This run uses the IHP SG13G2 PDK with a modified .lib file. The gates' delay, capacitance and power values were changed, so the results differ from those of the original IHP SG13G2. The other PDK files (.lef, .gds, wire RC) are unchanged.

### config.mk
export PLATFORM = ihp-sg13g2
export DESIGN_NAME = sram_sample_reader
export DESIGN_NICKNAME = d
export VERILOG_FILES = /design/src/rtl/sram_sample_reader.sv
export SDC_FILE = /design/constraint.sdc
export NUM_CORES = 1
export LEC_CHECK = 0
export BUFFER_PORTS_ARGS = -buffer_cell sg13g2_buf_4
export CAP_MARGIN = 25
export CORE_UTILIZATION = 57
export CTS_BUF_LIST = sg13g2_buf_4
export DETAILED_ROUTE_END_ITERATION = 10
export LIB_FILES = /design/modified/sg13g2_stdcell_typ_1p20V_25C.lib
export PLACE_DENSITY = 0.95
export RECOVER_POWER = 50
export SLEW_MARGIN = 20
export SYNTH_ARGS = -nofsm -noshare
export SYNTH_HDL_FRONTEND = slang
export SYNTH_SLANG_ARGS = --single-unit
### constraint.sdc
create_clock -name CLK -period 5.57 [get_ports CLK]
set_input_delay 0.8355 -clock CLK [delete_from_list [all_inputs] [get_ports CLK]]
set_output_delay 0.8355 -clock CLK [all_outputs]
set_load 0.01 [all_outputs]
### src/rtl/sram_sample_reader.sv
`timescale 1ns/1ps
`default_nettype none
// ============================================================================
//  Module      : sram_sample_reader
//  Description : Read-side counterpart of the peak-detect capture path.
//                Reads interleaved max/min sample bytes back from external
//                async SRAM, one byte per MCU request. Owns the read
//                address counter, drives SRAM address / output-enable with
//                a programmable access wait, and tags each returned byte
//                with its address LSB (0 = max sample, 1 = min sample).
//  Revision    : 1.0 - initial release
// ----------------------------------------------------------------------------
//  Parameters
//    ADDR_W     SRAM address width; the read counter wraps modulo 2^ADDR_W
//    RD_WAIT    extra CLK cycles SRAM_OE_N is held low before capture (0..15)
//  Ports
//    CLK        system clock, rising edge
//    CLR        asynchronous active-low reset
//    ADDR_LOAD  load ADDR_IN into the read address counter (aborts a read)
//    ADDR_IN    start address
//    RD_REQ     single-cycle read request from the MCU interface
//    SRAM_DATA  SRAM data bus, read direction
//    SRAM_ADDR  SRAM address (= current read address counter)
//    SRAM_OE_N  SRAM output enable, active-low
//    DATA_OUT   last byte read
//    DATA_VALID one-cycle strobe: DATA_OUT / PAIR_TAG are new
//    PAIR_TAG   address bit 0 of the returned byte
//    BUSY       demand read in progress; RD_REQ ignored while high
//  Build option
//    SRAM_READ_PREFETCH_EN  when defined, the next byte is fetched ahead into
//                           an internal prefetch register so a request is
//                           answered on the following edge.
// ============================================================================
module sram_sample_reader #(
    parameter int ADDR_W  = 19,
    parameter int RD_WAIT = 2
) (
    input  logic              CLK,
    input  logic              CLR,
    input  logic              ADDR_LOAD,
    input  logic [ADDR_W-1:0] ADDR_IN,
    input  logic              RD_REQ,
    input  logic [7:0]        SRAM_DATA,
    output logic [ADDR_W-1:0] SRAM_ADDR,
    output logic              SRAM_OE_N,
    output logic [7:0]        DATA_OUT,
    output logic              DATA_VALID,
    output logic              PAIR_TAG,
    output logic              BUSY
);

    typedef enum logic [1:0] {
        ST_IDLE    = 2'd0,
        ST_ACCESS  = 2'd1,
        ST_CAPTURE = 2'd2
    } state_t;

    localparam logic [3:0]        c_rd_wait  = 4'(RD_WAIT);
    localparam logic [ADDR_W-1:0] c_addr_one = {{(ADDR_W-1){1'b0}}, 1'b1};

    state_t            r_state, w_state;
    logic [ADDR_W-1:0] r_addr,  w_addr;
    logic [3:0]        r_wait,  w_wait;
    logic              r_oe_n,  w_oe_n;
    logic [7:0]        r_data,  w_data;
    logic              r_valid, w_valid;
    logic              r_tag,   w_tag;
    // Demand-read flag. With prefetch enabled it also means "request pending".
    logic              r_busy,  w_busy;

`ifdef SRAM_READ_PREFETCH_EN
    logic [7:0]        r_pf_data,  w_pf_data;
    logic              r_pf_tag,   w_pf_tag;
    logic              r_pf_valid, w_pf_valid;
`endif

    // ------------------------------------------------------------------------
    // State and datapath registers
    // ------------------------------------------------------------------------
    always_ff @(posedge CLK or negedge CLR) begin
        if (!CLR) begin
            r_state    <= ST_IDLE;
            r_addr     <= '0;
            r_wait     <= 4'd0;
            r_oe_n     <= 1'b1;
            r_data     <= 8'h00;
            r_valid    <= 1'b0;
            r_tag      <= 1'b0;
            r_busy     <= 1'b0;
`ifdef SRAM_READ_PREFETCH_EN
            r_pf_data  <= 8'h00;
            r_pf_tag   <= 1'b0;
            r_pf_valid <= 1'b0;
`endif
        end else begin
            r_state    <= w_state;
            r_addr     <= w_addr;
            r_wait     <= w_wait;
            r_oe_n     <= w_oe_n;
            r_data     <= w_data;
            r_valid    <= w_valid;
            r_tag      <= w_tag;
            r_busy     <= w_busy;
`ifdef SRAM_READ_PREFETCH_EN
            r_pf_data  <= w_pf_data;
            r_pf_tag   <= w_pf_tag;
            r_pf_valid <= w_pf_valid;
`endif
        end
    end

    // ------------------------------------------------------------------------
    // Next-state and output logic
    // ------------------------------------------------------------------------
    always_comb begin
        w_state    = r_state;
        w_addr     = r_addr;
        w_wait     = r_wait;
        w_oe_n     = r_oe_n;
        w_data     = r_data;
        w_valid    = 1'b0;
        w_tag      = r_tag;
        w_busy     = r_busy;
`ifdef SRAM_READ_PREFETCH_EN
        w_pf_data  = r_pf_data;
        w_pf_tag   = r_pf_tag;
        w_pf_valid = r_pf_valid;

        if (ADDR_LOAD) begin
            // Discard everything fetched or requested and restart the
            // look-ahead from the new address.
            w_addr     = ADDR_IN;
            w_pf_valid = 1'b0;
            w_busy     = 1'b0;
            w_state    = ST_ACCESS;
            w_oe_n     = 1'b0;
            w_wait     = 4'd0;
        end else begin
            case (r_state)
                ST_IDLE: begin
                    if (r_pf_valid && (RD_REQ || r_busy)) begin
                        // Hand out the prefetched byte and fetch the next one.
                        w_data     = r_pf_data;
                        w_tag      = r_pf_tag;
                        w_valid    = 1'b1;
                        w_pf_valid = 1'b0;
                        w_busy     = 1'b0;
                        w_state    = ST_ACCESS;
                        w_oe_n     = 1'b0;
                        w_wait     = 4'd0;
                    end else if (RD_REQ) begin
                        // Nothing fetched yet (no load since reset): fetch
                        // now and serve once it lands.
                        w_busy  = 1'b1;
                        w_state = ST_ACCESS;
                        w_oe_n  = 1'b0;
                        w_wait  = 4'd0;
                    end
                end
                ST_ACCESS: begin
                    if (RD_REQ) begin
                        w_busy = 1'b1;
                    end
                    if (r_wait == c_rd_wait) begin
                        w_state = ST_CAPTURE;
                    end else begin
                        w_wait = r_wait + 4'd1;
                    end
                end
                ST_CAPTURE: begin
                    if (RD_REQ) begin
                        w_busy = 1'b1;
                    end
                    w_pf_data  = SRAM_DATA;
                    w_pf_tag   = r_addr[0];
                    w_pf_valid = 1'b1;
                    w_addr     = r_addr + c_addr_one;
                    w_oe_n     = 1'b1;
                    w_state    = ST_IDLE;
                end
                default: begin
                    w_state = ST_IDLE;
                    w_oe_n  = 1'b1;
                end
            endcase
        end
`else
        if (ADDR_LOAD) begin
            // Load wins over a same-cycle request and aborts any read.
            w_addr  = ADDR_IN;
            w_state = ST_IDLE;
            w_oe_n  = 1'b1;
            w_busy  = 1'b0;
        end else begin
            case (r_state)
                ST_IDLE: begin
                    if (RD_REQ) begin
                        w_state = ST_ACCESS;
                        w_oe_n  = 1'b0;
                        w_busy  = 1'b1;
                        w_wait  = 4'd0;
                    end
                end
                ST_ACCESS: begin
                    if (r_wait == c_rd_wait) begin
                        w_state = ST_CAPTURE;
                    end else begin
                        w_wait = r_wait + 4'd1;
                    end
                end
                ST_CAPTURE: begin
                    w_data  = SRAM_DATA;
                    w_tag   = r_addr[0];
                    w_valid = 1'b1;
                    w_addr  = r_addr + c_addr_one;
                    w_oe_n  = 1'b1;
                    w_busy  = 1'b0;
                    w_state = ST_IDLE;
                end
                default: begin
                    w_state = ST_IDLE;
                    w_oe_n  = 1'b1;
                    w_busy  = 1'b0;
                end
            endcase
        end
`endif
    end

    assign SRAM_ADDR  = r_addr;
    assign SRAM_OE_N  = r_oe_n;
    assign DATA_OUT   = r_data;
    assign DATA_VALID = r_valid;
    assign PAIR_TAG   = r_tag;
    assign BUSY       = r_busy;

endmodule
`default_nettype wire

### ihp-sg13g2_excerpts/config.mk
# Excerpt of ihp-sg13g2/config.mk
# The design's config.mk overrides what is set with ?=.
export DONT_USE_CELLS += \
sg13g2_lgcp_1 \
sg13g2_sighold \
sg13g2_slgcp_1 \
sg13g2_dfrbp_2
export IO_PLACER_V ?= Metal2
export IO_PLACER_H ?= Metal3
export CORE_MARGIN ?= 17.5
export PLACE_DENSITY ?= 0.65
export MIN_ROUTING_LAYER    ?= Metal2
export MAX_ROUTING_LAYER    ?= Metal5
### ihp-sg13g2_excerpts/tech.lef
# Excerpt of ihp-sg13g2/lef/sg13g2_tech.lef
LAYER Metal1
  TYPE ROUTING ;
  DIRECTION HORIZONTAL ;
  PITCH 0.42 ;
  WIDTH 0.16 ;
END Metal1
LAYER Metal2
  TYPE ROUTING ;
  DIRECTION VERTICAL ;
  PITCH 0.48 ;
  WIDTH 0.20 ;
END Metal2
LAYER Metal3
  TYPE ROUTING ;
  DIRECTION HORIZONTAL ;
  PITCH 0.42 ;
  WIDTH 0.20 ;
END Metal3
LAYER Metal4
  TYPE ROUTING ;
  DIRECTION VERTICAL ;
  PITCH 0.48 ;
  WIDTH 0.20 ;
END Metal4
LAYER Metal5
  TYPE ROUTING ;
  DIRECTION HORIZONTAL ;
  PITCH 0.42 ;
  WIDTH 0.20 ;
END Metal5
# Excerpt of ihp-sg13g2/lef/sg13g2_stdcell.lef
SITE CoreSite
  CLASS CORE ;
  SIZE 0.48 BY 3.78 ;
END CoreSite
### ihp-sg13g2_excerpts/setRC.tcl
# Excerpt of ihp-sg13g2/setRC.tcl
# Resistance in kohm and capacitance in pF, per um of wire. Final timing uses extracted values instead.
set_layer_rc -layer Metal2 -resistance 2.53519E-03 -capacitance 1.69121E-04
set_layer_rc -layer Metal3 -resistance 1.54329E-03 -capacitance 1.82832E-04
set_layer_rc -layer Metal4 -resistance 6.31424E-04 -capacitance 1.66454E-04
set_layer_rc -layer Metal5 -resistance 6.84051E-04 -capacitance 8.57431E-05
set_wire_rc -signal -resistance 2.07259E-03 -capacitance 1.73072E-04
set_wire_rc -clock -resistance 2.48603E-03 -capacitance 1.44812E-04
### ihp-sg13g2_excerpts/modified/cells.lib
/* modified .lib: these are not the original PDK's values */
/* An excerpt, not the whole library; the values are the modified ones that the flow read. Cells:
   for some kinds of gate, the type with the most total area after synthesis of run 1. Some cells of
   the worst setup path after synthesis of run 1 are included. Some of that path's arcs have their
   delay table, with only the index points near the path's slews and loads. Further tables are
   examples, with their first few index points only. Other cells, attributes and tables are omitted.
   */
/* /design/modified/sg13g2_stdcell_typ_1p20V_25C.lib (modified) */
library (sg13g2_stdcell_typ_1p20V_25C) {
  delay_model : table_lookup;
  capacitive_load_unit (1,pf);
  leakage_power_unit : "1pW";
  time_unit : "1ns";
  voltage_unit : "1V";
  input_threshold_pct_fall : 50;
  input_threshold_pct_rise : 50;
  nom_voltage : 1.2;
  output_threshold_pct_fall : 50;
  output_threshold_pct_rise : 50;
  slew_lower_threshold_pct_fall : 20;
  slew_lower_threshold_pct_rise : 20;
  slew_upper_threshold_pct_fall : 80;
  slew_upper_threshold_pct_rise : 80;
  power_lut_template (POWER_7x7ds1) {
    variable_1 : input_transition_time;
    variable_2 : total_output_net_capacitance;
  }
  lu_table_template (TIMING_DELAY_7x7ds1) {
    variable_1 : input_net_transition;
    variable_2 : total_output_net_capacitance;
  }
  power_lut_template (passive_POWER_7x1ds1) {
    variable_1 : input_transition_time;
  }
  cell (sg13g2_a21oi_1) {
    area : 9.072;
    cell_leakage_power : 226.664;
    pin (Y) {
      direction : "output";
      function : "!((A1*A2)+B1)";
      max_capacitance : 0.3;
      timing () {
        related_pin : "A1";
        timing_sense : negative_unate;
        timing_type : combinational;
        cell_rise (TIMING_DELAY_7x7ds1) {
          index_1 ("0.0186, 0.0966, 0.174");
          index_2 ("0.001, 0.0234, 0.039");
          values ( \
            "0.0609833, 0.232314, 0.349357", \
            "0.0944421, 0.274511, 0.392105", \
            "0.112758, 0.309988, 0.429078" \
          );
        }
      }
    }
    pin (A1) {
      direction : "input";
      capacitance : 0.0030742;
    }
    pin (A2) {
      direction : "input";
      capacitance : 0.00311048;
    }
    pin (B1) {
      direction : "input";
      capacitance : 0.00293586;
    }
  }
  cell (sg13g2_and4_1) {
    area : 14.5152;
    cell_leakage_power : 217.23;
    pin (X) {
      direction : "output";
      function : "(A*B*C*D)";
      max_capacitance : 0.3;
      timing () {
        related_pin : "A";
        timing_sense : positive_unate;
        timing_type : combinational;
        cell_rise (TIMING_DELAY_7x7ds1) {
          index_1 ("0.0186, 0.0966, 0.174");
          index_2 ("0.001, 0.0234");
          values ( \
            "0.116059, 0.200583", \
            "0.146737, 0.231961", \
            "0.171793, 0.257953" \
          );
        }
      }
    }
    pin (A) {
      direction : "input";
      capacitance : 0.00267784;
    }
    pin (B) {
      direction : "input";
      capacitance : 0.00282024;
    }
    pin (C) {
      direction : "input";
      capacitance : 0.00281504;
    }
    pin (D) {
      direction : "input";
      capacitance : 0.00282404;
    }
  }
  cell (sg13g2_buf_1) {
    area : 7.2576;
    cell_leakage_power : 186.436;
    pin (X) {
      direction : "output";
      function : "A";
      max_capacitance : 0.3;
    }
    pin (A) {
      direction : "input";
      capacitance : 0.00258026;
    }
  }
  cell (sg13g2_buf_8) {
    area : 23.5872;
    pin (X) {
      direction : "output";
      function : "A";
      max_capacitance : 2.4;
      timing () {
        related_pin : "A";
        timing_sense : positive_unate;
        timing_type : combinational;
        cell_fall (TIMING_DELAY_7x7ds1) {
          index_1 ("0.0966, 0.174");
          index_2 ("0.001, 0.1872");
          values ( \
            "0.167331, 0.278808", \
            "0.208645, 0.323736" \
          );
        }
      }
    }
    pin (A) {
      direction : "input";
      capacitance : 0.00976499;
    }
  }
  cell (sg13g2_dfrbpq_1) {
    area : 48.9888;
    cell_leakage_power : 730.038;
    pin (Q) {
      direction : "output";
      function : "IQ";
      max_capacitance : 0.3;
      timing () {
        related_pin : "CLK";
        timing_sense : non_unate;
        timing_type : rising_edge;
        cell_rise (TIMING_DELAY_7x7ds1) {
          index_1 ("0.0186, 0.0966");
          index_2 ("0.001, 0.0234, 0.039");
          values ( \
            "0.151623, 0.214909, 0.256926", \
            "0.188067, 0.251911, 0.29404" \
          );
        }
      }
    }
    pin (CLK) {
      direction : "input";
      capacitance : 0.00357289;
      internal_power () {
        rise_power (passive_POWER_7x1ds1) {
          index_1 ("0.0186, 0.0966");
          values ( \
            "0.00762229, 0.00735574" \
          );
        }
      }
    }
    pin (D) {
      direction : "input";
      capacitance : 0.00183131;
    }
    pin (RESET_B) {
      direction : "input";
      capacitance : 0.00656179;
    }
    ff (IQ,IQN) {
      clear : "RESET_B'";
      clocked_on : "CLK";
      next_state : "D";
    }
  }
  cell (sg13g2_inv_1) {
    area : 5.4432;
    cell_leakage_power : 65.5233;
    pin (Y) {
      direction : "output";
      function : "!(A)";
      max_capacitance : 0.3;
      timing () {
        related_pin : "A";
        timing_sense : negative_unate;
        timing_type : combinational;
        cell_rise (TIMING_DELAY_7x7ds1) {
          index_1 ("0.0186, 0.0966");
          index_2 ("0.001, 0.0234, 0.039");
          values ( \
            "0.0310527, 0.128194, 0.193487", \
            "0.0601484, 0.192342, 0.260236" \
          );
        }
      }
    }
    pin (A) {
      direction : "input";
      capacitance : 0.00335492;
    }
  }
  cell (sg13g2_mux2_1) {
    area : 18.144;
    cell_leakage_power : 391.679;
    pin (X) {
      direction : "output";
      function : "(!S*A0)+(S*A1)";
      max_capacitance : 0.3;
      timing () {
        related_pin : "A0";
        timing_sense : positive_unate;
        timing_type : combinational;
        cell_rise (TIMING_DELAY_7x7ds1) {
          index_1 ("0.0186, 0.0966, 0.174");
          index_2 ("0.001, 0.0234, 0.039");
          values ( \
            "0.113533, 0.215019, 0.278809", \
            "0.164568, 0.266532, 0.330461", \
            "0.199297, 0.302544, 0.366679" \
          );
        }
      }
    }
    pin (A0) {
      direction : "input";
      capacitance : 0.00339227;
    }
    pin (A1) {
      direction : "input";
      capacitance : 0.00351922;
    }
    pin (S) {
      direction : "input";
      capacitance : 0.00616138;
    }
  }
  cell (sg13g2_nand2_1) {
    area : 7.2576;
    cell_leakage_power : 156.804;
    pin (Y) {
      direction : "output";
      function : "!(A*B)";
      max_capacitance : 0.3;
      internal_power () {
        related_pin : "B";
        rise_power (POWER_7x7ds1) {
          index_1 ("0.0186, 0.0966, 0.174");
          index_2 ("0.001, 0.0234, 0.039");
          values ( \
            "0.00143861, 0.00154742, 0.00152922", \
            "0.00132611, 0.00144703, 0.00145086", \
            "0.0014119, 0.00140155, 0.00142892" \
          );
        }
      }
    }
    pin (A) {
      direction : "input";
      capacitance : 0.00285707;
    }
    pin (B) {
      direction : "input";
      capacitance : 0.00294834;
    }
  }
  cell (sg13g2_nand3_1) {
    area : 9.072;
    pin (Y) {
      direction : "output";
      function : "!(A*B*C)";
      max_capacitance : 0.3;
      timing () {
        related_pin : "A";
        timing_sense : negative_unate;
        timing_type : combinational;
        cell_fall (TIMING_DELAY_7x7ds1) {
          index_1 ("0.0966, 0.174");
          index_2 ("0.001, 0.0234");
          values ( \
            "0.102742, 0.32128", \
            "0.126737, 0.373447" \
          );
        }
      }
      timing () {
        related_pin : "C";
        timing_sense : negative_unate;
        timing_type : combinational;
        cell_rise (TIMING_DELAY_7x7ds1) {
          index_1 ("0.0186, 0.0966, 0.174");
          index_2 ("0.001, 0.0234, 0.039");
          values ( \
            "0.0464522, 0.141923, 0.206373", \
            "0.0913953, 0.206596, 0.272387", \
            "0.117334, 0.259293, 0.331529" \
          );
        }
      }
    }
    pin (A) {
      direction : "input";
      capacitance : 0.00285097;
    }
    pin (B) {
      direction : "input";
      capacitance : 0.0029794;
    }
    pin (C) {
      direction : "input";
      capacitance : 0.00294938;
    }
  }
  cell (sg13g2_nor2b_1) {
    area : 9.072;
    cell_leakage_power : 158.915;
    pin (Y) {
      direction : "output";
      function : "!(A+!B_N)";
      max_capacitance : 0.3;
      timing () {
        related_pin : "A";
        timing_sense : negative_unate;
        timing_type : combinational;
        cell_rise (TIMING_DELAY_7x7ds1) {
          index_1 ("0.0186, 0.0966, 0.174");
          index_2 ("0.001, 0.0234, 0.039");
          values ( \
            "0.0409735, 0.194982, 0.299577", \
            "0.0675748, 0.235898, 0.340626", \
            "0.0819149, 0.27469, 0.38107" \
          );
        }
      }
    }
    pin (A) {
      direction : "input";
      capacitance : 0.00342047;
    }
    pin (B_N) {
      direction : "input";
      capacitance : 0.00265114;
    }
  }
  cell (sg13g2_o21ai_1) {
    area : 9.072;
    cell_leakage_power : 136.771;
    pin (Y) {
      direction : "output";
      function : "!((A1+A2)*B1)";
      max_capacitance : 0.3;
      timing () {
        related_pin : "A1";
        timing_sense : negative_unate;
        timing_type : combinational;
        cell_rise (TIMING_DELAY_7x7ds1) {
          index_1 ("0.0186, 0.0966");
          index_2 ("0.001, 0.0234, 0.039");
          values ( \
            "0.082215, 0.275061, 0.40711", \
            "0.117278, 0.314919, 0.447317" \
          );
        }
      }
      internal_power () {
        related_pin : "B1";
        rise_power (POWER_7x7ds1) {
          index_1 ("0.0186, 0.0966");
          index_2 ("0.001, 0.0234, 0.039");
          values ( \
            "0.00157079, 0.00204713, 0.00204006", \
            "0.00142854, 0.00182821, 0.00186435" \
          );
        }
      }
    }
    pin (A1) {
      direction : "input";
      capacitance : 0.0047876;
    }
    pin (A2) {
      direction : "input";
      capacitance : 0.00474365;
    }
    pin (B1) {
      direction : "input";
      capacitance : 0.00455767;
    }
  }
  cell (sg13g2_or4_1) {
    area : 14.5152;
    pin (X) {
      direction : "output";
      function : "(A+B+C+D)";
      max_capacitance : 0.3;
      timing () {
        related_pin : "D";
        timing_sense : positive_unate;
        timing_type : combinational;
        cell_fall (TIMING_DELAY_7x7ds1) {
          index_1 ("0.0186, 0.0966");
          index_2 ("0.001, 0.0234, 0.039");
          values ( \
            "0.237812, 0.384372, 0.455176", \
            "0.281513, 0.428672, 0.498834" \
          );
        }
      }
    }
    pin (A) {
      direction : "input";
      capacitance : 0.00388178;
    }
    pin (B) {
      direction : "input";
      capacitance : 0.00374573;
    }
    pin (C) {
      direction : "input";
      capacitance : 0.00369658;
    }
    pin (D) {
      direction : "input";
      capacitance : 0.00357343;
    }
  }
  cell (sg13g2_or4_2) {
    area : 16.3296;
    cell_leakage_power : 290.845;
    pin (X) {
      direction : "output";
      function : "(A+B+C+D)";
      max_capacitance : 0.6;
      timing () {
        related_pin : "B";
        timing_sense : positive_unate;
        timing_type : combinational;
        cell_fall (TIMING_DELAY_7x7ds1) {
          index_1 ("0.174, 0.3294");
          index_2 ("0.001, 0.0468");
          values ( \
            "0.463351, 0.641908", \
            "0.522026, 0.703985" \
          );
        }
      }
    }
    pin (A) {
      direction : "input";
      capacitance : 0.00385188;
    }
    pin (B) {
      direction : "input";
      capacitance : 0.00374269;
    }
    pin (C) {
      direction : "input";
      capacitance : 0.00369525;
    }
    pin (D) {
      direction : "input";
      capacitance : 0.00356709;
    }
  }
  cell (sg13g2_xnor2_1) {
    area : 14.5152;
    cell_leakage_power : 222.034;
    pin (Y) {
      direction : "output";
      function : "!(A^B)";
      max_capacitance : 0.3;
      timing () {
        related_pin : "A";
        timing_sense : non_unate;
        timing_type : combinational;
        cell_rise (TIMING_DELAY_7x7ds1) {
          index_1 ("0.0186, 0.0966, 0.174");
          index_2 ("0.001, 0.0234, 0.039");
          values ( \
            "0.0734347, 0.25166, 0.373068", \
            "0.110616, 0.295087, 0.416987", \
            "0.133714, 0.332595, 0.455548" \
          );
        }
      }
    }
    pin (A) {
      direction : "input";
      capacitance : 0.00747698;
    }
    pin (B) {
      direction : "input";
      capacitance : 0.00676745;
    }
  }
}
Results with the modified .lib:
* After elaboration in Yosys (flattened, before gate mapping)
Index checks and enable logic that the tools add are counted.
Cells by class: $add $sub $neg 2, eq/ne operators 8, multiplexer cells 17, bitwise gates (word level) 1, reduce and logical (&&, ||, !) cells 7
Operators by type and width (number):
- 2-to-1 mux 19 bit | 2
- adder 19 x 1 -> 19 bit (second input constant) | 1
- 2-to-1 mux 4 bit | 2
- one-hot mux 4 bit (2 select lines) | 1
- 2-to-1 mux 1 bit | 6
- 2-to-1 mux 2 bit | 3
- != test 2 bit (second input constant) | 3
- != test 3 bit (second input constant) | 2
- AND reduction 2 bit | 3
- adder 4 x 1 -> 4 bit (second input constant) | 1
- == test 4 x 2 -> 1 bit (second input constant) | 1
- one-hot mux 1 bit (2 select lines) | 2
- one-hot mux 2 bit (2 select lines) | 1
- AND reduction 4 bit | 1
- nonzero test 2 bit | 2
- == test 2 x 1 -> 1 bit (second input constant) | 1
- == test 2 bit (second input constant) | 1
- zero test 2 bit | 1
- NOT 1 bit | 1
Storage, ports and cells: bits in registers 37, input bits 31, word-level logic and storage cells 43

* Longest topological paths before layout
Gate-level depths: netlist of run 1.
depth in word-level cells 4, mapped depth 6

* Worst setup path after synthesis of run 1
OpenSTA, ideal clock, no wires.
kind reg2reg, start point reg r_addr[0], in the netlist SRAM_ADDR[0], end point reg r_addr[16], in the netlist SRAM_ADDR[16], setup time 124 ps, data arrival time 1707 ps, data required time 5446 ps, path slack 3740 ps, cell stages (with the launch flop) 6, path buffers 1, period minus slack after synthesis 1830 ps, path through dfrbpq_1 > nand3_1 > or4_2 > buf_8 > or4_1 > nand3_1
On the way: cells in the longest elaborated chain, start to end 3
Ends and longest elaborated chain:
- from (decl) | line 62 | logic [ADDR_W-1:0] r_addr, w_addr;
- from (signal assigned) | line 97 | r_addr <= w_addr;
- adder 19 x 1 -> 19 bit | line 215 | w_addr = r_addr + c_addr_one;
- 2-to-1 mux 19 bit | line 195 | case (r_state)
- 2-to-1 mux 19 bit | line 188 | if (ADDR_LOAD) begin
No other way between the ends. The select of a mux whose other input is x is not followed. A chain may end at the register's enable or synchronous reset.

* Final worst setup path of run 1
start point reg r_addr[0], in the netlist SRAM_ADDR[0], end point reg r_addr[12], in the netlist SRAM_ADDR[12]
Same word-level chain as after synthesis.

* The excerpt's cells in the synthesized netlist of run 1
Instances and area:
- dfrbpq_1 | number 37, total area 1812.6 µm²
- o21ai_1 | number 22, total area 199.6 µm²
- nand2_1 | number 27, total area 196.0 µm²
- mux2_1 | number 9, total area 163.3 µm²
- xnor2_1 | number 10, total area 145.2 µm²
- nand3_1 | number 13, total area 117.9 µm²
- nor2b_1 | number 9, total area 81.6 µm²
- or4_2 | number 4, total area 65.3 µm²
- or4_1 | number 4, total area 58.1 µm²
- inv_1 | number 10, total area 54.4 µm²
- a21oi_1 | number 4, total area 36.3 µm²
- buf_1 | number 5, total area 36.3 µm²
- buf_8 | number 1, total area 23.6 µm²
- and4_1 | number 1, total area 14.5 µm²
- types not in the excerpt (13) | number 31, total area 332.0 µm²
- total | number 187, total area 3336.6 µm²

* Worst setup path after synthesis of run 1, arc by arc
OpenSTA, ideal clock, no wires.
Launch: kind reg2reg, launch clock arrival 0.0000 ns
Arcs:
- dfrbpq_1 | arc CLK -> Q, edge in and out rise -> rise, input transition 0.0000 ns, load 0.0334 pF, arc delay 0.2329 ns, arrival at the output 0.2329 ns
- nand3_1 | arc A -> Y, edge in and out rise -> fall, input transition 0.1387 ns, load 0.0178 pF, arc delay 0.2907 ns, arrival at the output 0.5236 ns
- or4_2 | arc B -> X, edge in and out fall -> fall, input transition 0.2644 ns, load 0.0271 pF, arc delay 0.6002 ns, arrival at the output 1.1238 ns
- buf_8 | arc A -> X, edge in and out fall -> fall, input transition 0.1597 ns, load 0.0453 pF, arc delay 0.2282 ns, arrival at the output 1.3520 ns
- or4_1 | arc D -> X, edge in and out fall -> fall, input transition 0.0625 ns, load 0.0028 pF, arc delay 0.2744 ns, arrival at the output 1.6264 ns
- nand3_1 | arc C -> Y, edge in and out fall -> rise, input transition 0.0708 ns, load 0.0018 pF, arc delay 0.0805 ns, arrival at the output 1.7069 ns
End of the path: data arrival time 1.7069 ns, data required time 5.4464 ns, path slack 3.7395 ns

Results with the modified .lib:
==> results of run 1 <==
-- per-stage QoR --
stage	util (%)	worst slack, ns	cell area (µm²)	power, mW
after floorplan	-	3.740	3337	0.3838
after global placement	77.91	3.060	4244	0.4605
after detailed placement	77.91	2.961	4244	0.4688
after CTS	80.61	3.179	4391	0.5870
after global routing	80.35	3.022	4376	0.6060
final	80.35	3.167	4376	0.5749
-- metal layers --
metal / share of wire, % / vias up
Metal5: 0 / -
Metal2: 55 / 695
Metal3: 44 / 18
Metal1: - / 841
Metal4: 1.2 / 0
-- area by class of cell --
class	instances	area, µm²	area share [%]
clock buffer	9	130.6	2.985
sequential	37	1813	41.42
timing repair buffer	76	979.8	22.39
clock inverter	3	16.33	0.3731
multi-input combinational	131	1383	31.59
inverter	10	54.43	1.244
-- sequential cells by signal, summed over array words and instances, names as in the netlist --
register / flops
BUSY: 1
DATA_OUT: 8
DATA_VALID: 1
PAIR_TAG: 1
SRAM_ADDR: 19
SRAM_OE_N: 1
r_state: 2
r_wait: 4
-- power breakdown --
group / total (mW) / internal [mW] / switching [mW]
logic: 0.125 / 0.0646 / 0.0606
clock network: 0.119 / 0.0513 / 0.0681
registers: 0.330 / 0.298 / 0.0320
-- worst max-delay path, stage by stage, from the launching register on --
cell and delay [ns]:
dfrbpq_1 0.30, nand3_1 0.39, or4_2 0.69, buf_1 0.36, or4_2 0.45, nand3_1 0.10
-- worst max-delay path by stage --
stage,start,end,slack [ns]
detailed placement,ADDR_LOAD,SRAM_ADDR[9]$_DFFE_PN0P_,2.96
global route,SRAM_ADDR[2]$_DFFE_PN0P_,SRAM_ADDR[12]$_DFFE_PN0P_,3.02
finish,SRAM_ADDR[0]$_DFFE_PN0P_,SRAM_ADDR[12]$_DFFE_PN0P_,3.17
floorplan,SRAM_ADDR[0]$_DFFE_PN0P_,SRAM_ADDR[16]$_DFFE_PN0P_,3.74
CTS,SRAM_ADDR[2]$_DFFE_PN0P_,SRAM_ADDR[12]$_DFFE_PN0P_,3.18
global placement,ADDR_LOAD,SRAM_ADDR[9]$_DFFE_PN0P_,3.06
-- kinds of logic (layout without fill, tap and decap cells) --
group / after synthesis / in the layout / synth area share, %
AO/OA/AOI/OAI: 29 / 29 / 8.100
buffers and inverters: 19 / 98 / 4.242
XOR/XNOR: 12 / 12 / 5.220
AND/OR/NAND/NOR: 80 / 80 / 22.62
flip-flops: 37 / 37 / 54.32
multiplexers: 10 / 10 / 5.492
-- cell usage in the layout, fill, tap and decap left out --
cell type | netlist | layout
and3_1 | 1 | 1
mux2_1 | 9 | 9
nand4_1 | 4 | 4
or4_1 | 4 | 4
o21ai_1 | 22 | 22
dfrbpq_1 | 37 | 37
dlygate4sd2_1 | 0 | 11
nor4_1 | 6 | 6
or2_1 | 1 | 1
and4_1 | 1 | 1
nor2b_1 | 9 | 9
xor2_1 | 2 | 2
nand3_1 | 13 | 13
xnor2_1 | 10 | 10
inv_1 | 10 | 13
a21o_1 | 1 | 1
nor3_1 | 5 | 5
buf_4 | 0 | 57
mux2_2 | 1 | 1
a22oi_1 | 2 | 2
nand2b_1 | 2 | 2
nand2_1 | 27 | 27
buf_1 | 5 | 17
nor2_1 | 2 | 2
or4_2 | 4 | 4
a21oi_1 | 4 | 4
nand3b_1 | 1 | 1
-- synth_stat cells (3+ instances only) --
library cell	n	area, µm²
inv_1	10	54.43
nand4_1	4	43.55
mux2_1	9	163.3
buf_1	5	36.29
dfrbpq_1	37	1813
a21oi_1	4	36.29
nand2_1	27	196.0
nor2b_1	9	81.65
xnor2_1	10	145.2
buf_2	3	27.22
o21ai_1	22	199.6
nor3_1	5	45.36
nor4_1	6	65.32
nand3_1	13	117.9
or4_1	4	58.06
or4_2	4	65.32
==> results.md, run 1 <==
* Run status: finished, final reports clean
* Cell area after synthesis at approximately 3300 µm²
* Post-Layout Cell Count at between 200 and 300
* Root Driver: buf_4
* Total Routing Usage GR at 7.390%
* Lkg Pwr at around 140 nW
* # diodes at 0
* Yosys reg bits at 37
* Crit share post-route at 43.14%
* Via count at ~1,600
* Startpoint Class: register
* Metal4 routed WL at 78 µm
* Crit path DAT at approximately 2.7 ns
* Drt pass-1 iters at 4
* Initial antenna violation count at 0
* Core area at between 5000 and 6000 µm²
* TAP cells at 0
* Final setup violation count at 0
* Register area share after synthesis at 54.32%
* Final TNS setup at 0 ns
* Clock Sinks at 37
* Cells after synthesis at approximately 190
* H-tree depth at 3
* CP Capture Type: register
* Unrepaired setup endpoints after global routing: false
* Post-CTS setup buffers at 0
* Count of different cell masters after synthesis at 27
* First-pass GRT wire length at around 10,000 µm
* CP Class: reg2reg
* Reg-to-Reg End: SRAM_ADDR[12]$_DFFE_PN0P_
* Share of post-route cells with drive strength above 1 at 23.31%
* Hold Path Cell Cnt at 2
* Grt Metal2 use at 18.99%
* Hold Crit Class: reg2reg
* Vias in the first global route at between 1,500 and 2,000
* Initial Util at slightly above 60%
* Reg2Reg Launch Point: SRAM_ADDR[0]$_DFFE_PN0P_
* Routability cong. at between 0.4 and 0.5
* Global routing Metal3 resource utilization at 11.50%
* Max-fanout violation count at 0
* Skew-Pair Late Insertion Delay at roughly 0.42 ns
* Layout fillers at around 210
* Final Critical Period at around 2.4 ns
* Die area at 12,430 µm²
* CTS hold repair buffers at 0
* Required time of the worst setup path at 5.87 ns
* CTS tree: done
* Max Slew Vio Count at 0
* CTS buffer count at 9
* # port buffers at 61
* Metal3 wire length at 2827 µm
* Rel. slew slack at between 80% and 90%
* Io pins at 62
* CTS Buffer Depth at 2
* DIE HEIGHT at ~110 µm
* FF-to-FF path depth at 5
* Number of max-cap violations at 0
* Ys Warns at 1
* GRT Metal4 Usage at 0%
* DP HPWL at roughly 5000 µm
* Number of vias per cell at around 5.8
* FF-to-FF setup slack at 3.17 ns
* WL/cell at 24.16 µm
* DRT Metal2 WL at 3521 µm
* Crit-path max FO at 8
* Pwr dens at 131.4 nW/µm²
* Largest net degree at the start of global routing at 9
* Post-cts resize count at 0
* Worst Tran Pin Value at approximately 0.45 ns
* Clock Pin Slew Worst Setup and Hold Paths at 0.08 ns
* Num rows at 19
* Total wire length at between 6000 and 7000 µm
* Placed insts at roughly 250
* Hold_sp: BUSY$_DFFE_PN0P_
* Endpoint, Worst Hold: BUSY$_DFFE_PN0P_
* Maximum operating frequency at between 400 and 500 MHz
* Top_reg_cell synth: dfrbpq_1
* Final setup skew at 0.007290 ns
* Final hold violations at 0
* DRT antenna net count at 0
* WHS at roughly 0.35 ns
* Worst VDD drop at roughly 0.001 V
* Syn Nets at around 220
* Die Wd at ~110 µm
* Avg Cell Area, Syn at 17.84 µm²
* DRC Markers at 0
* Gr busiest metal: Metal2
* Gr ovfl total at 0
* Area Growth Syn to Fin at 31.16%
* Nets at between 200 and 300
* Drt initial violations at 94
Power figures use the tool's default switching activity.
==> inputs of run 2 (changes only) <==
--- a/config.mk
+++ b/config.mk
@@ -7,11 +7,11 @@
 export LEC_CHECK = 0
 export BUFFER_PORTS_ARGS = -buffer_cell sg13g2_buf_4
 export CAP_MARGIN = 25
-export CORE_UTILIZATION = 57
+export CORE_UTILIZATION = 48
 export CTS_BUF_LIST = sg13g2_buf_4
 export DETAILED_ROUTE_END_ITERATION = 10
 export LIB_FILES = /design/modified/sg13g2_stdcell_typ_1p20V_25C.lib
-export PLACE_DENSITY = 0.95
+export PLACE_DENSITY = 0.91
 export RECOVER_POWER = 50
 export SLEW_MARGIN = 20
 export SYNTH_ARGS = -nofsm -noshare
==> constraint.sdc (replaced) <==
create_clock -name CLK -period 2.05 [get_ports CLK]
set_input_delay 0.3075 -clock CLK [delete_from_list [all_inputs] [get_ports CLK]]
set_output_delay 0.3075 -clock CLK [all_outputs]
set_load 0.01 [all_outputs]
Results with the modified .lib:
==> run 2 against run 1 <==
  * Sequential power grew to 2.7 times the previous value
  * Global-route usage shrank 0.51 points
  * Non-clock buffer count grew 6
  * Total power grew to 2.7 times the previous value
  * Clock skew shrank 0.0012 ns
  * Flip-flop and latch count is the same
  * Clock-buffer cell count is the same
  * Fmax grew 26%
  * Sequential share of layout area shrank 0.53 points
  * Critical path type unchanged
  * Largest cell class unchanged
  * Highest routed layer unchanged
==> results.md, run 2 (synthesis results as in run 1) <==
* Worst Tran Pin Value at 0.4687 ns (+0.02338 ns)
* Core area at 6592 µm² (+21%)
* CP bufs+invs at 1 (unchanged)
* Post-CTS setup buffers at 0 (unchanged)
* DRT antenna net count at 0 (unchanged)
* Multi-input logic area at 1383 µm² (unchanged)
* First-pass GRT wire length at 10,580 µm (+5.2%)
* DRC Markers at 0 (unchanged)
* Number of vias per cell at 5.746 (-1.6%)
* Initial Util at 50.62% (-11 points)
* Run status: finished, final reports clean
* Die Wd at 118.4 µm (+6.2%)
* Top delay family on crit path: simple AND/OR/NAND/NOR gates
* Crit path DAT at 2.22 ns (-0.49 ns)
* Required time of the worst setup path at 2.35 ns (-3.52 ns)
* Worst path most repeated cell: nand3_1
* Commonest non-fill, non-tap cells in the layout: 63 x buf_4, 37 x dfrbpq_1, 27 x nand2_1
* Io pins at 62 (unchanged)
* WL/cell at 24.68 µm (+2.2%)
* Final TNS setup at 0 ns (unchanged)
* CP Capture Type: register
* Commonest non-fill, non-tap cell in the layout: buf_4
* Pwr dens at 354.7 nW/µm² (+170%)
* # diodes at 0 (unchanged)
* Gr ovfl total at 0 (unchanged)
* Layout fillers at 314 (+53%)
* Max reg flops at 19 (unchanged)
* Nets at 302 (+2.0%)
* Global routing Metal3 resource utilization at 10.88% (-0.61 points)
* Register area at 1813 µm² (unchanged)
* Total Routing Usage GR at 6.876% (-0.51 points)
* Final setup skew at 0.006064 ns (-0.001226 ns)
* Max Slew Vio Count at 0 (unchanged)
* CTS hold repair buffers at 0 (unchanged)
* Final setup violation count at 0 (unchanged)
* Hold Crit Class: in2reg
* Design Power at 1.572 mW (+170%)
* Crit-path max FO at 7 (-1)
* Initial antenna violation count at 0 (unchanged)
* DP HPWL at 5461 µm (+6.4%)
* CP Class: reg2reg
* Max incr delay on CP at 0.60 ns (-0.09 ns)
* GRT Metal4 Usage at 0% (unchanged)
* Root Driver: buf_4
* Skew-Pair Late Insertion Delay at 0.42 ns (about the same)
* Number of max-cap violations at 0 (unchanged)
* Worst path slowest cell: or4_2
* # port buffers at 61 (unchanged)
* DIE HEIGHT at 118.4 µm (+6.2%)
* Drt pass-1 iters at 4 (unchanged)
* Max-fanout violation count at 0 (unchanged)
* TAP cells at 0 (unchanged)
* Die area at 14,010 µm² (+13%)
* Routability cong. at 0.4935 (+0.24%)
* Share of post-route cells with drive strength above 1 at 26.10% (+2.8 points)
* Final hold violations at 0 (unchanged)
* Maximum operating frequency at 523.1 MHz (+26%)
* Largest net degree at the start of global routing at 9 (unchanged)
* Clock Sinks at 37 (unchanged)
* Crit share post-route at 93.26% (+50 points)
* Startpoint Class: register
* Clock Pin Slew Worst Setup and Hold Paths at 0.08 ns (about the same)
* Post-cts resize count at 0 (unchanged)
* Unrepaired setup endpoints after global routing: false
* H-tree depth at 3 (unchanged)
* CTS tree: done
* Vias in the first global route at 1,633 (+3.9%)
* Worst path cell trace: nand3_1 > or4_2 > buf_2 > or4_1 > nand3_1
* CTS Buffer Depth at 2 (unchanged)
* Total wire length at 6713 µm (+4.5%)
* Rel. slew slack at 81.31% (-0.93 points)
* Drt initial violations at 97 (+3.2%)
* Gr busiest metal: Metal2
* CTS buffer count at 9 (unchanged)
* Worst VDD drop at 0.002997 V (+200%)
* Lkg Pwr at 223.4 nW (+56%)
* Final Critical Period at 1.912 ns (-0.4911 ns)
* Via count at 1,563 (+0.58%)
* Area Growth Syn to Fin at 32.84%
* Grt Metal2 use at 17.41% (-1.6 points)
* Num rows at 21 (+2)
[run 2: metal layers]
metal | vias to the layer above | routed length (µm)
Metal1 | 849 | -
Metal2 | 698 | 3723
Metal3 | 16 | 2933
Metal4 | 0 | 56
Metal5 | - | 0
[run 2: final cells by class]
type | count | share of cell area (%)
Clock buffer | 9 | 2.947
Clock inverter | 3 | 0.3684
Inverter | 10 | 1.228
Multi-Input combinational cell | 131 | 31.19
Sequential cell | 37 | 40.89
Timing Repair Buffer | 82 | 23.37
[run 2: worst paths after layout]
check / start / endpoint / slack, ns / depth (start not counted)
min in group asynchronous: CLR / SRAM_ADDR[8]$_DFFE_PN0P_ / 0.24 / 1
max in group asynchronous: CLR / r_state[0]$_DFFE_PN0P_ / 0.74 / 3
worst min register to register: BUSY$_DFFE_PN0P_ / BUSY$_DFFE_PN0P_ / 0.37 / 2
worst max register to register: SRAM_ADDR[5]$_DFFE_PN0P_ / SRAM_ADDR[18]$_DFFE_PN0P_ / 0.14 / 5
worst min-delay path: ADDR_IN[7] / SRAM_ADDR[7]$_DFFE_PN0P_ / 0.13 / 3
worst max-delay path: SRAM_ADDR[5]$_DFFE_PN0P_ / SRAM_ADDR[18]$_DFFE_PN0P_ / 0.14 / 5
[run 2: power breakdown]
part           total, mW  internal (mW)  switching, mW
clock network      0.328          0.140          0.188
registers          0.897          0.810         0.0875
logic              0.347          0.183          0.163
total               1.57           1.13          0.439
[run 2: stage by stage]
stage | util (%) | hold slack, ns | cells | instance area, µm² | setup slack, ns
6_report | 67.24 | 0.1285 | 272 | 4433 | 0.1383
5_1_grt | 67.24 | 0.08563 | 272 | 4433 | 0.01024
4_1_cts | 67.49 | 0.1153 | 272 | 4449 | 0.1517
3_5_place_dp | 65.26 | 0.3587 | 260 | 4302 | 0.1786
3_3_place_gp | 65.26 | 0.3297 | 260 | 4302 | 0.2227
2_1_floorplan | - | 0.3285 | 187 | 3337 | 0.2195
[run 2: tightest hold or removal path: cells and delay by family]
kind / cells / cell delay (ns)
buf+inv: 1 / 0.09
compound gates: 1 / 0.06
simple gates: 1 / 0.07
